**config.mk**
```make
export PLATFORM = ihp-sg13g2
export DESIGN_NAME = id_branch_resolve
export DESIGN_NICKNAME = d
export VERILOG_FILES = /design/src/rtl/mips_pkg.sv /design/src/rtl/id_operand_fwd.sv /design/src/rtl/id_branch_resolve.sv
export SDC_FILE = /design/constraint.sdc
export NUM_CORES = 1
export LEC_CHECK = 0
export BUFFER_PORTS_ARGS = -buffer_cell sg13g2_buf_2
export CAP_MARGIN = 30
export CORE_AREA = 24 24 199 202
export DETAILED_ROUTE_END_ITERATION = 12
export DIE_AREA = 0 0 223 226
export PLACE_DENSITY = 0.81
export SLEW_MARGIN = 20
export SYNTH_ARGS = -nofsm -noshare
export SYNTH_HDL_FRONTEND = slang
export SYNTH_SLANG_ARGS = --single-unit
```
**constraint.sdc**
```tcl
create_clock -name Clk -period 4.89 [get_ports Clk]
set_clock_uncertainty 0.1 [all_clocks]
set_input_delay 0.7335 -clock Clk [delete_from_list [all_inputs] [get_ports Clk]]
set_output_delay 0.7335 -clock Clk [all_outputs]
set_load 0.01 [all_outputs]
```
**src/rtl/mips_pkg.sv**
```systemverilog
// rtl/mips_pkg.sv - opcode/funct constants and shared types for the ID branch unit
package mips_pkg;

  localparam logic [5:0] OP_RTYPE = 6'h00;
  localparam logic [5:0] OP_J     = 6'h02;
  localparam logic [5:0] OP_BEQ   = 6'h04;
  localparam logic [5:0] OP_BNE   = 6'h05;
  localparam logic [5:0] FN_JR    = 6'h08;
  localparam logic [4:0] REG_ZERO = 5'd0;

  typedef enum logic {
    ST_IDLE  = 1'b0,
    ST_STALL = 1'b1
  } br_state_e;

  function automatic logic [1:0] max_need(input logic [1:0] a, input logic [1:0] b);
    return (a > b) ? a : b;
  endfunction

endpackage

```
**src/rtl/id_operand_fwd.sv**
```systemverilog
// rtl/id_operand_fwd.sv - selects one branch operand (RF or MEM forward) and its stall need
module id_operand_fwd
  import mips_pkg::*;
(
  input  logic [4:0]  src_reg,
  input  logic [31:0] rf_data,
  input  logic        RegWrite_EX,
  input  logic        MemRead_EX,
  input  logic [4:0]  Write_Register_EX,
  input  logic        RegWrite_MEM,
  input  logic        MemRead_MEM,
  input  logic [4:0]  Write_Register_MEM,
  input  logic [31:0] ALU_Result_MEM,
  output logic [31:0] value,
  output logic [1:0]  need
);

  logic src_zero;
  logic ex_match;
  logic mem_match;

  assign src_zero  = (src_reg == REG_ZERO);
  assign ex_match  = !src_zero && (Write_Register_EX == src_reg);
  assign mem_match = !src_zero && (Write_Register_MEM == src_reg);

  always_comb begin
    value = rf_data;
    if (src_zero) begin
      value = 32'd0;
    end else if (RegWrite_MEM && !MemRead_MEM && mem_match) begin
      value = ALU_Result_MEM;
    end
  end

  // A load still in EX needs two cycles before its data reaches the write-through RF.
  always_comb begin
    need = 2'd0;
    if (ex_match && MemRead_EX) begin
      need = 2'd2;
    end else if (ex_match && RegWrite_EX) begin
      need = 2'd1;
    end else if (mem_match && MemRead_MEM) begin
      need = 2'd1;
    end
  end

endmodule

```
**src/rtl/id_branch_resolve.sv**
```systemverilog
// rtl/id_branch_resolve.sv - ID-stage BEQ/BNE/J/JR resolution with forwarding, hazard stall and stats
module id_branch_resolve
  import mips_pkg::*;
#(
  parameter int CNT_W = 32,
  parameter bit JR_EN = 1'b1
) (
  input  logic             Clk,
  input  logic             Reset,
  input  logic             Valid_ID,
  input  logic [31:0]      Instruction_ID,
  input  logic [31:0]      PC_Plus_4_ID,
  input  logic [31:0]      Read_Data_1_ID,
  input  logic [31:0]      Read_Data_2_ID,
  input  logic             RegWrite_EX,
  input  logic             MemRead_EX,
  input  logic [4:0]       Write_Register_EX,
  input  logic             RegWrite_MEM,
  input  logic             MemRead_MEM,
  input  logic [4:0]       Write_Register_MEM,
  input  logic [31:0]      ALU_Result_MEM,
  output logic [31:0]      Branch_Dest_ID,
  output logic             PCSrc_ID,
  output logic             Stall_ID,
  output logic             Flush_IF,
  output logic [CNT_W-1:0] Branch_Count,
  output logic [CNT_W-1:0] Taken_Count
);

  br_state_e   state, next_state;
  logic [1:0]  stall_cnt, stall_cnt_next;

  logic [5:0]  opcode, funct;
  logic [4:0]  rs, rt;
  logic [15:0] imm;
  logic        is_beq, is_bne, is_j, is_jr, is_cond;

  logic [31:0] rs_val, rt_val;
  logic [1:0]  need_rs, need_rt, need;
  logic [31:0] br_target, j_target;
  logic        stall_raw, resolve, taken;

  assign opcode = Instruction_ID[31:26];
  assign rs     = Instruction_ID[25:21];
  assign rt     = Instruction_ID[20:16];
  assign imm    = Instruction_ID[15:0];
  assign funct  = Instruction_ID[5:0];

  assign is_beq  = (opcode == OP_BEQ);
  assign is_bne  = (opcode == OP_BNE);
  assign is_j    = (opcode == OP_J);
  assign is_jr   = JR_EN && (opcode == OP_RTYPE) && (funct == FN_JR);
  assign is_cond = is_beq || is_bne;

  id_operand_fwd u_fwd_rs (
    .src_reg            (rs),
    .rf_data            (Read_Data_1_ID),
    .RegWrite_EX        (RegWrite_EX),
    .MemRead_EX         (MemRead_EX),
    .Write_Register_EX  (Write_Register_EX),
    .RegWrite_MEM       (RegWrite_MEM),
    .MemRead_MEM        (MemRead_MEM),
    .Write_Register_MEM (Write_Register_MEM),
    .ALU_Result_MEM     (ALU_Result_MEM),
    .value              (rs_val),
    .need               (need_rs)
  );

  id_operand_fwd u_fwd_rt (
    .src_reg            (rt),
    .rf_data            (Read_Data_2_ID),
    .RegWrite_EX        (RegWrite_EX),
    .MemRead_EX         (MemRead_EX),
    .Write_Register_EX  (Write_Register_EX),
    .RegWrite_MEM       (RegWrite_MEM),
    .MemRead_MEM        (MemRead_MEM),
    .Write_Register_MEM (Write_Register_MEM),
    .ALU_Result_MEM     (ALU_Result_MEM),
    .value              (rt_val),
    .need               (need_rt)
  );

  assign br_target = PC_Plus_4_ID + {{14{imm[15]}}, imm, 2'b00};
  assign j_target  = {PC_Plus_4_ID[31:28], Instruction_ID[25:0], 2'b00};

  always_comb begin
    Branch_Dest_ID = br_target;
    if (is_j) begin
      Branch_Dest_ID = j_target;
    end else if (is_jr) begin
      Branch_Dest_ID = rs_val;
    end
  end

  // JR reads only rs; J has no register sources and never stalls.
  always_comb begin
    need = 2'd0;
    if ((state == ST_IDLE) && Valid_ID && (is_cond || is_jr)) begin
      need = max_need(need_rs, is_cond ? need_rt : 2'd0);
    end
  end

  always_comb begin
    next_state     = state;
    stall_cnt_next = stall_cnt;
    stall_raw      = 1'b0;
    case (state)
      ST_IDLE: begin
        if (need != 2'd0) begin
          stall_raw      = 1'b1;
          stall_cnt_next = need - 2'd1;
          if ((need - 2'd1) != 2'd0) begin
            next_state = ST_STALL;
          end
        end
      end
      ST_STALL: begin
        stall_raw = 1'b1;
        if (!Valid_ID || (stall_cnt <= 2'd1)) begin
          next_state     = ST_IDLE;
          stall_cnt_next = 2'd0;
        end else begin
          stall_cnt_next = stall_cnt - 2'd1;
        end
      end
      default: begin
        next_state     = ST_IDLE;
        stall_cnt_next = 2'd0;
      end
    endcase
  end

  assign resolve = !Reset && (state == ST_IDLE) && Valid_ID && (need == 2'd0);

  always_comb begin
    taken = 1'b0;
    if (resolve) begin
      taken = (is_beq && (rs_val == rt_val)) ||
              (is_bne && (rs_val != rt_val)) ||
              is_j || is_jr;
    end
  end

  assign PCSrc_ID = taken;
  assign Flush_IF = taken;
  assign Stall_ID = stall_raw && !Reset;

  always_ff @(posedge Clk) begin
    if (Reset) begin
      state        <= ST_IDLE;
      stall_cnt    <= 2'd0;
      Branch_Count <= '0;
      Taken_Count  <= '0;
    end else begin
      state     <= next_state;
      stall_cnt <= stall_cnt_next;
      if (resolve && is_cond) begin
        Branch_Count <= Branch_Count + {{(CNT_W-1){1'b0}}, 1'b1};
      end
      if (taken) begin
        Taken_Count <= Taken_Count + {{(CNT_W-1){1'b0}}, 1'b1};
      end
    end
  end

endmodule

```
==> results.py, run 1 <==
metrics = {
    "outcome": {
        "status": "finished with violations",
        "violations": "max-fanout violations",
    },
    "placement": {
        "gp_congestion": 0.576,
        "dpl_worst_slack_ps": 544,
        "dpl.hpwl_um": 41000,
        "portBuffers": 275,
    },
    "cts": {
        "clk_pin_slew_ps": 30,
        "cts_max_path_buffers": 2,
        "cts_hold_buffers": 0,
        "cts_inserted_buffers": 17,
        "cts_root_buf": "buf_8",
        "clkSinkCount": 67,
        "cts_setup_buffers": 0,
        "tritoncts": "built",
        "htree_levels": 4,
        "clock_latency_ps": 290,
        "cts_resized": 0,
    },
    "drt": {
        "routed_wl_um": 47800,
        "drc": 0,
        "top_layer": "Metal5",
        "via_per_inst": 6.50,
        "dr_wl_metal4_um": 3430,
        "postRouteAntennaNets": 0,
        "first_pass_iters": 5,
        "dr_wl_metal3_um": 21000,
        "vias": 10400,
        "first_iter_violations": 1003,
        "wl_metal2_um": 22900,
        "wl_per_cell_um": 29.9,
    },
    "worst_setup_path": {
        "critPathKind": "primary input to primary output",
        "critPathLaunchType": "primary input",
        "crit_required_ps": 4060,
        "cp.arrival_ps": 3590,
        "worstPathMaxFanout": 8,
        "end_kind": "primary output",
    },
    "timing": {
        "drv_fanout": 1,
        "slew_viol_final": 0,
        "fin_hold_ws_ps": 177,
        "slew_headroom_pct": 83.1,
        "rsz0062_at_grt": "false",
        "timing.final.ws_setup_ps": 470,
        "hold_viol": 0,
        "tns_ps": 0,
        "max_freq_mhz": 226,
        "finalSetupViolCount": 0,
        "min_period_ps": 4420,
        "period_share_pct": 90.4,
        "worstMarginPinSlew_ps": 425,
    },
    "power_and_ir_drop": {
        "p_total_uw": 1800,
        "powerDensity_nw_per_um2": 96.6,
        "share_comb_of_total_power_pct": 19.9,
        "p_seq_share_pct": 41.3,
        "vdd_drop_max_uv": 2460,
        "switching_share_pct": 23.0,
        "internal_power_uw": 1380,
        "switchingPower_uw": 414,
        "power_leakage_uw": 0.814,
        "clockPowerShare_pct": 38.8,
    },
    "global_routing": {
        "grt_max_degree": 17,
        "grt_pass1_wl_um": 69700,
        "gr-total-overflow": 0,
        "grt_pass1_vias": 9869,
        "grt_use_total_pct": 12.1,
        "antenna_found_initial": 0,
    },
    "synthesis": {
        "ys_ff_latch": 67,
        "netlist_area_um2": 15000,
        "synthCells": 1233,
        "synth-seq-area-share_pct": 21.9,
        "netlist.top_cell.by_area": "dfrbpq_1",
        "synth.area.top_cells": "dfrbpq_1, mux2_1, a21oi_1",
        "yosys_warnings": 1,
        "synth_cell_types": 37,
        "avgSynthCellArea_um2": 12.1,
        "synth_top_area_share_pct": 21.9,
    },
    "floorplan": {
        "tap_cells": 0,
        "die_w_um": 223,
        "core-area_um2": 30400,
        "rows": 46,
        "dieArea_um2": 50400,
        "die_h_um": 226,
        "initial_core_util_pct": 49.3,
        "io_pins": 276,
    },
    "min_path": {
        "hold_path.class": "flip-flop to flip-flop",
    },
    "final_layout": {
        "utilization_pct": 61.3,
        "multi_input_area_um2": 10400,
        "area_growth_pct": 24.4,
        "nNetsFinal": 1767,
        "layout-drive-gt1-share_pct": 18.8,
        "seqCellArea_um2": 3280,
        "antennaDiodeCount": 0,
        "n_fill_cell": 1753,
    },
    "job": {
        "maxCapViolations": 0,
    },
}
flip-flops by register name (all words and copies together) (netlist names):
register      count
state             1
Branch_Count     32
stall_cnt         2
Taken_Count      32
through the flow:
stage / cell area [um^2] / cells
floorplan: 15400 / 1299
global placement: 17800 / 1571
detailed placement: 17800 / 1571
CTS: 18600 / 1601
global route: 18600 / 1601
finish: 18600 / 1601
worst max-delay path: stages:
cell and delay [ps]:
buf_2 60, nand2b_1 270, nor3_1 300, buf_2 200, buf_1 180, buf_1 160
buf_1 150, nand4_1 140, a21oi_1 90, mux2_1 110, a22oi_1 90, nor4_1 320
and3_1 210, a21oi_1 80, nor4_1 260, nor2_1 130, buf_2 120
metal layers:
layer / vias up / global-route usage (%)
Metal5: - / 0.386
Metal4: 31 / 0.743
Metal3: 593 / 19.0
Metal2: 4714 / 29.4
Metal1: 5065 / -
path summary, 6_finish.rpt:
path | depth (start not counted) | endpoint | start | slack [ps]
max | 17 | Flush_IF | MemRead_MEM | 470
min | 2 | stall_cnt[1] | stall_cnt[1] | 180
max reg2reg | 11 | Branch_Count[31] | state | 2060
min reg2reg | 2 | stall_cnt[1] | stall_cnt[1] | 180
power groups by stage:
| stage | Combinational, uW | Sequential, uW | Clock [uW] |
|---|---|---|---|
| 2_1_floorplan | 198 | 749 | 0 |
| 3_3_place_gp | 343 | 749 | 0 |
| 3_5_place_dp | 348 | 749 | 0 |
| 4_1_cts | 350 | 742 | 710 |
| 5_1_grt | 387 | 742 | 734 |
| 6_report | 359 | 742 | 698 |
synthesized netlist by cell type, drive strengths merged:
library cell / count
o21ai: 88
and4: 20
nor2b: 24
or3: 14
tiehi: 1
dfrbpq: 67
and2: 20
dlygate4sd2: 2
nor2: 120
nand4: 37
or2: 17
mux2: 67
xnor2: 51
a22oi: 32
or4: 10
xor2: 30
inv: 76
a221oi: 24
buf: 98
a21oi: 106
a21o: 21
and3: 14
nand2b: 18
mux4: 1
nor3: 54
nand3b: 9
nor4: 35
nand2: 97
nand3: 80
cells in the final DEF, fill, tap and decap left out:
cell,synthesis,routed
nor3_1,53,53
o21ai_1,88,88
tiehi,1,67
and3_1,14,14
nand3_1,80,80
or3_1,13,13
or3_2,1,1
a21oi_1,105,105
buf_16,0,16
inv_1,76,89
nand2b_1,18,18
dfrbpq_1,67,67
nand2_1,97,97
xnor2_1,51,51
mux4_1,1,1
buf_8,1,1
nor2_2,1,1
buf_1,67,96
nor2b_1,24,24
a21o_1,21,21
nor2_1,119,119
nor4_2,4,4
nor4_1,31,31
xor2_1,30,30
nand4_1,37,37
a21oi_2,1,1
a221oi_1,24,24
or4_1,10,10
and4_1,20,20
nand3b_1,9,9
nor3_2,1,1
a22oi_1,32,32
mux2_1,67,67
and2_1,20,20
or2_1,17,17
buf_2,22,276
area by class of cell:
cell class	count	share of cell area, %
sequential	67	17.6
clock buffer	17	4.03
inverter	76	2.22
tie	67	2.61
multi-input combinational	989	55.9
timing repair buffer	372	17.2
clock inverter	13	0.380
kinds of logic after synthesis:
| group | share of synthesized area [%] |
|---|---|
| DFF | 21.9 |
| and+or+nand+nor | 35.1 |
| xor gates and xnor gates | 7.86 |
| other | 0.0485 |
| buffers and inverters | 8.47 |
| AOI/OAI and AO/OA | 18.2 |
| muxes | 8.38 |
(Power assumes the default switching activity.)
==> run 2, diff against run 1 <==
--- a/config.mk
+++ b/config.mk
@@ -11,6 +11,7 @@
 export DETAILED_ROUTE_END_ITERATION = 12
 export DIE_AREA = 0 0 223 226
 export PLACE_DENSITY = 0.81
+export SETUP_SLACK_MARGIN = 0.5
 export SLEW_MARGIN = 20
 export SYNTH_ARGS = -nofsm -noshare
 export SYNTH_HDL_FRONTEND = slang
==> results.py, run 2 (synthesis gave the netlist of run 1 again) <==
metrics = {
    "outcome": {
        "status": "finished with violations",
        "violations": "max-fanout violations",
    },
    "power_and_ir_drop": {
        "vdd_drop_max_uv": 2440,
        "powerDensity_nw_per_um2": 96.5,
        "switchingPower_uw": 416,
        "internal_power_uw": 1390,
        "power_leakage_uw": 0.810,
        "share_comb_of_total_power_pct": 20.0,
        "p_seq_share_pct": 41.2,
        "switching_share_pct": 23.1,
        "clockPowerShare_pct": 38.8,
    },
    "floorplan": {
        "dieArea_um2": 50400,
        "initial_core_util_pct": 49.3,
        "core-area_um2": 30400,
        "rows": 46,
        "die_h_um": 226,
        "die_w_um": 223,
        "io_pins": 276,
        "tap_cells": 0,
    },
    "final_layout": {
        "nNetsFinal": 1770,
        "utilization_pct": 61.5,
        "layout-drive-gt1-share_pct": 19.1,
        "antennaDiodeCount": 0,
        "largestRegisters": "Branch_Count x32, Taken_Count x32, stall_cnt x2",
        "final_common_cell": "buf_2",
        "area_growth_pct": 24.8,
        "final_cell_mix": "buf_2, nor2_1, a21oi_1",
    },
    "global_routing": {
        "gr-total-overflow": 0,
        "grt_use_total_pct": 12.1,
        "grt_pass1_vias": 9869,
        "antenna_found_initial": 0,
        "grt_pass1_wl_um": 69700,
        "grt_max_degree": 17,
    },
    "job": {
        "maxCapViolations": 0,
    },
    "drt": {
        "drc": 0,
        "wl_per_cell_um": 29.9,
        "first_iter_violations": 934,
        "first_pass_iters": 5,
        "dr_wl_metal3_um": 20900,
        "via_per_inst": 6.49,
        "wl_metal2_um": 22700,
        "dr_wl_metal4_um": 3650,
        "routed_wl_um": 47900,
        "postRouteAntennaNets": 0,
        "vias": 10400,
    },
    "timing": {
        "min_period_ps": 4220,
        "slew_headroom_pct": 83.5,
        "hold_viol": 0,
        "period_share_pct": 86.4,
        "max_freq_mhz": 237,
        "finalSetupViolCount": 0,
        "slew_viol_final": 0,
        "tns_ps": 0,
        "drv_fanout": 1,
        "worstMarginPinSlew_ps": 413,
        "rsz0062_at_grt": "false",
    },
    "worst_setup_path": {
        "critPathKind": "primary input to primary output",
        "path_cells": "buf_2 -> xor2_1 -> buf_2 -> nor3_2 -> buf_2 -> buf_1 -> buf_1 -> buf_1 -> nand4_1 -> a21oi_1 -> a221oi_1 -> a22oi_1 -> and4_1 -> and4_1 -> a21oi_1 -> nor4_2 -> nor2_1 -> buf_2",
        "cp_slowest_cell": "and4_1",
        "r2r_slack_ps": 2060,
        "crit_required_ps": 4060,
        "cp.arrival_ps": 3390,
        "end_kind": "primary output",
        "slowest_delay_ps": 240,
        "critPathLaunchType": "primary input",
        "worstPathMaxFanout": 8,
        "cp_common_cell": "buf_2",
    },
    "placement": {
        "dpl.hpwl_um": 41000,
        "portBuffers": 275,
        "gp_congestion": 0.576,
    },
    "min_path": {
        "hold_path.class": "flip-flop to flip-flop",
    },
    "cts": {
        "cts_inserted_buffers": 17,
        "htree_levels": 4,
        "clkSinkCount": 67,
        "cts_max_path_buffers": 2,
        "clk_pin_slew_ps": 30,
        "clock_latency_ps": 290,
        "cts_root_buf": "buf_8",
        "tritoncts": "built",
    },
}
[run 2: cell types whose count changed in the layout (fill, tap and decap cells not counted), sizes merged]
cell  delta
buf      +3
[run 2: cell type report]
class | count | area (um^2)
multi-input cells | 989 | 10500
flip-flops and latches | 67 | 3280
tie cells | 67 | 486
repair buffers | 375 | 3220
fillers | 1755 | 11700
inverters | 76 | 414
clock inverters | 13 | 70.8
clock buffers | 17 | 749
[run 2: final timing paths]
kind	from	end	cells after the start
worst max-delay path	Instruction_ID[16]	Flush_IF	18
worst min register to register	stall_cnt[1]	stall_cnt[1]	2
worst max register to register	state	Branch_Count[31]	11
worst min-delay path	stall_cnt[1]	stall_cnt[1]	2
[run 2: metrics by stage]
stage	instance area [um^2]	worst slack [ps]	instances	power (uW)	hold slack [ps]
2_1_floorplan	15400	1390	1299	947	154
3_3_place_gp	17800	609	1571	1090	166
3_5_place_dp	17800	544	1571	1100	170
4_1_cts	18600	535	1601	1800	180
5_1_grt	18700	544	1604	1860	205
6_report	18700	665	1604	1800	176
[run 2: per-layer routing]
metal / global-route usage [%] / part of all wire, %
Metal2: 29.4 / 47
Metal3: 19.0 / 44
Metal4: 0.743 / 7.6
Metal5: 0.386 / 1.3
[run 2: power groups by stage]
stage | combinational, uW | clock, uW | sequential (uW)
2_1_floorplan | 198 | 0 | 749
3_3_place_gp | 343 | 0 | 749
3_5_place_dp | 348 | 0 | 749
4_1_cts | 350 | 710 | 742
5_1_grt | 389 | 734 | 742
6_report | 361 | 699 | 742
[run 2: what timing repair did]
item | CTS | global route
hold buffers | 0 | 0
setup buffers | 0 | 3
resized for setup | 0 | 5
endpoints found under the setup margin | 0 | 2
[run 2: critical path, delay by kind of cell]
kind | cells | cell delay [ps]
AOI/OAI and AO/OA | 4 | 410
and+or+nand+nor | 6 | 1070
buffers and inverters | 7 | 1010
xor gates and xnor gates | 1 | 170
==> run 3, diff against run 2 <==
--- a/config.mk
+++ b/config.mk
@@ -5,12 +5,14 @@
 export SDC_FILE = /design/constraint.sdc
 export NUM_CORES = 1
 export LEC_CHECK = 0
-export BUFFER_PORTS_ARGS = -buffer_cell sg13g2_buf_2
-export CAP_MARGIN = 30
-export CORE_AREA = 24 24 199 202
+export BUFFER_PORTS_ARGS = -buffer_cell sg13g2_buf_1
+export CAP_MARGIN = 20
+export CELL_PAD_IN_SITES_DETAIL_PLACEMENT = 1
+export CELL_PAD_IN_SITES_GLOBAL_PLACEMENT = 2
+export CORE_AREA = 24 24 232 235
 export DETAILED_ROUTE_END_ITERATION = 12
-export DIE_AREA = 0 0 223 226
-export PLACE_DENSITY = 0.81
+export DIE_AREA = 0 0 256 259
+export PLACE_DENSITY = 0.95
 export SETUP_SLACK_MARGIN = 0.5
 export SLEW_MARGIN = 20
 export SYNTH_ARGS = -nofsm -noshare
==> results.py, run 3 (synthesis gave the netlist of run 1 again) <==
metrics = {
    "timing": {
        "drv_fanout": 1,
        "hold_viol": 0,
        "tns_ps": 0,
        "min_period_ps": 4120,
        "period_share_pct": 84.2,
        "max_freq_mhz": 243,
        "slew_viol_final": 0,
        "finalSetupViolCount": 0,
        "slew_headroom_pct": 82.9,
        "rsz0062_at_grt": "false",
        "worstMarginPinSlew_ps": 429,
    },
    "cts": {
        "clkSinkCount": 67,
        "htree_levels": 4,
        "cts_inserted_buffers": 17,
        "cts_hold_buffers": 0,
        "cts_root_buf": "buf_8",
        "tritoncts": "built",
        "clock_latency_ps": 300,
        "cts_max_path_buffers": 2,
        "clk_pin_slew_ps": 30,
    },
    "worst_setup_path": {
        "end_kind": "primary output",
        "crit_required_ps": 4060,
        "cp_slowest_cell": "a221oi_1",
        "crit_buf_inv": 4,
        "cp.arrival_ps": 3280,
        "critPathKind": "primary input to primary output",
        "critPathLaunchType": "primary input",
        "slowest_delay_ps": 230,
        "path_delay_family": "compound AO/OA/AOI/OAI gates",
        "path_cells": "buf_1 -> a21o_1 -> a221oi_1 -> o21ai_1 -> and2_1 -> a221oi_1 -> or4_1 -> nand4_1 -> nand3_1 -> buf_1 -> buf_1 -> mux2_1 -> xnor2_1 -> o21ai_1 -> mux2_1 -> buf_1",
        "cp_common_cell": "buf_1",
        "worstPathMaxFanout": 8,
    },
    "final_layout": {
        "final_common_cell": "buf_1",
        "stdcell_count": 1604,
        "seqCellArea_um2": 3280,
        "area_growth_pct": 21.5,
        "antennaDiodeCount": 0,
        "stdcell_area_um2": 18200,
        "nNetsFinal": 1770,
        "n_fill_cell": 3400,
        "largestRegisters": "Branch_Count x32, Taken_Count x32, stall_cnt x2",
        "final_cell_mix": "buf_1, nor2_1, a21oi_1",
        "multi_input_area_um2": 10500,
        "layout-drive-gt1-share_pct": 2.18,
    },
    "floorplan": {
        "rows": 55,
        "dieArea_um2": 66300,
        "tap_cells": 0,
        "initial_core_util_pct": 34.6,
        "die_h_um": 259,
        "io_pins": 276,
        "die_w_um": 256,
        "core-area_um2": 43200,
    },
    "min_path": {
        "hold_path.class": "flip-flop to flip-flop",
    },
    "global_routing": {
        "metal4_usage_pct": 0.359,
        "grt_use_metal2_pct": 28.1,
        "grt_max_degree": 17,
        "grt_use_metal3_pct": 16.3,
        "busiest_layer": "Metal2",
        "grt_use_total_pct": 10.8,
        "gr-total-overflow": 0,
        "antenna_found_initial": 0,
        "grt_pass1_vias": 10600,
        "grt_pass1_wl_um": 80700,
    },
    "drt": {
        "drc": 0,
        "first_iter_violations": 926,
        "first_pass_iters": 5,
        "wl_per_cell_um": 34.3,
        "routed_wl_um": 55000,
        "postRouteAntennaNets": 0,
        "vias": 10500,
        "via_per_inst": 6.54,
    },
    "power_and_ir_drop": {
        "vdd_drop_max_uv": 1720,
        "power_leakage_uw": 1.46,
        "powerDensity_nw_per_um2": 99.0,
    },
    "placement": {
        "dpl.hpwl_um": 47500,
        "portBuffers": 275,
        "gp_congestion": 0.570,
        "place_area_um2": 17300,
        "dp.cells": 1570,
    },
    "outcome": {
        "status": "finished with violations",
        "violations": "max-fanout violations",
    },
    "job": {
        "maxCapViolations": 0,
    },
}
run 3: metrics by stage:
step                util [%]  total power (uW)  hold slack, ps  setup WS (ps)
floorplan                  -               947             154           1390
global placement        40.0              1080             167            561
detailed placement      40.0              1090             179            455
CTS                     41.9              1800             184            552
global route            42.1              1880             206            592
finish                  42.1              1800             179            774
run 3: path summary, 6_finish.rpt:
check	start	endpoint	slack, ps	depth (start not counted)
max	Instruction_ID[0]	Branch_Dest_ID[23]	770	16
min	stall_cnt[1]	stall_cnt[1]	180	2
max reg2reg	state	Branch_Count[31]	2010	11
min reg2reg	stall_cnt[1]	stall_cnt[1]	180	2
run 3: repair_timing:
item                       in CTS  in global routing
gates resized for setup         0                  8
setup endpoints to repair       2                  2
pin swaps                       1                  1
setup buffers                   2                  2
run 3: report_power, final:
part           total [uW]  switching [uW]  internal (uW)
combinational         350             223            126
sequential            742           0.106            742
clock                 708             210            497
run 3: metal layers:
layer | up-vias | part of all wire, % | wire, um
Metal1 | 5083 | - | -
Metal2 | 4997 | 51 | 28300
Metal3 | 398 | 43 | 23400
Metal4 | 8 | 6.0 | 3270
Metal5 | - | 0.085 | 47
run 3: tightest hold or removal path, cell delays in order (launching register included):
cell	delay (ps)
dfrbpq_1	180
inv_1	30
nor3_1	30
run 3: final cells by class:
| cell class | instances | share of cell area, % |
|---|---|---|
| clock buffer | 17 | 4.12 |
| clock inverter | 13 | 0.389 |
| timing repair buffer | 375 | 15.0 |
| inverter | 76 | 2.27 |
| sequential | 67 | 18.0 |
| multi-input combinational | 989 | 57.5 |
| tie | 67 | 2.67 |
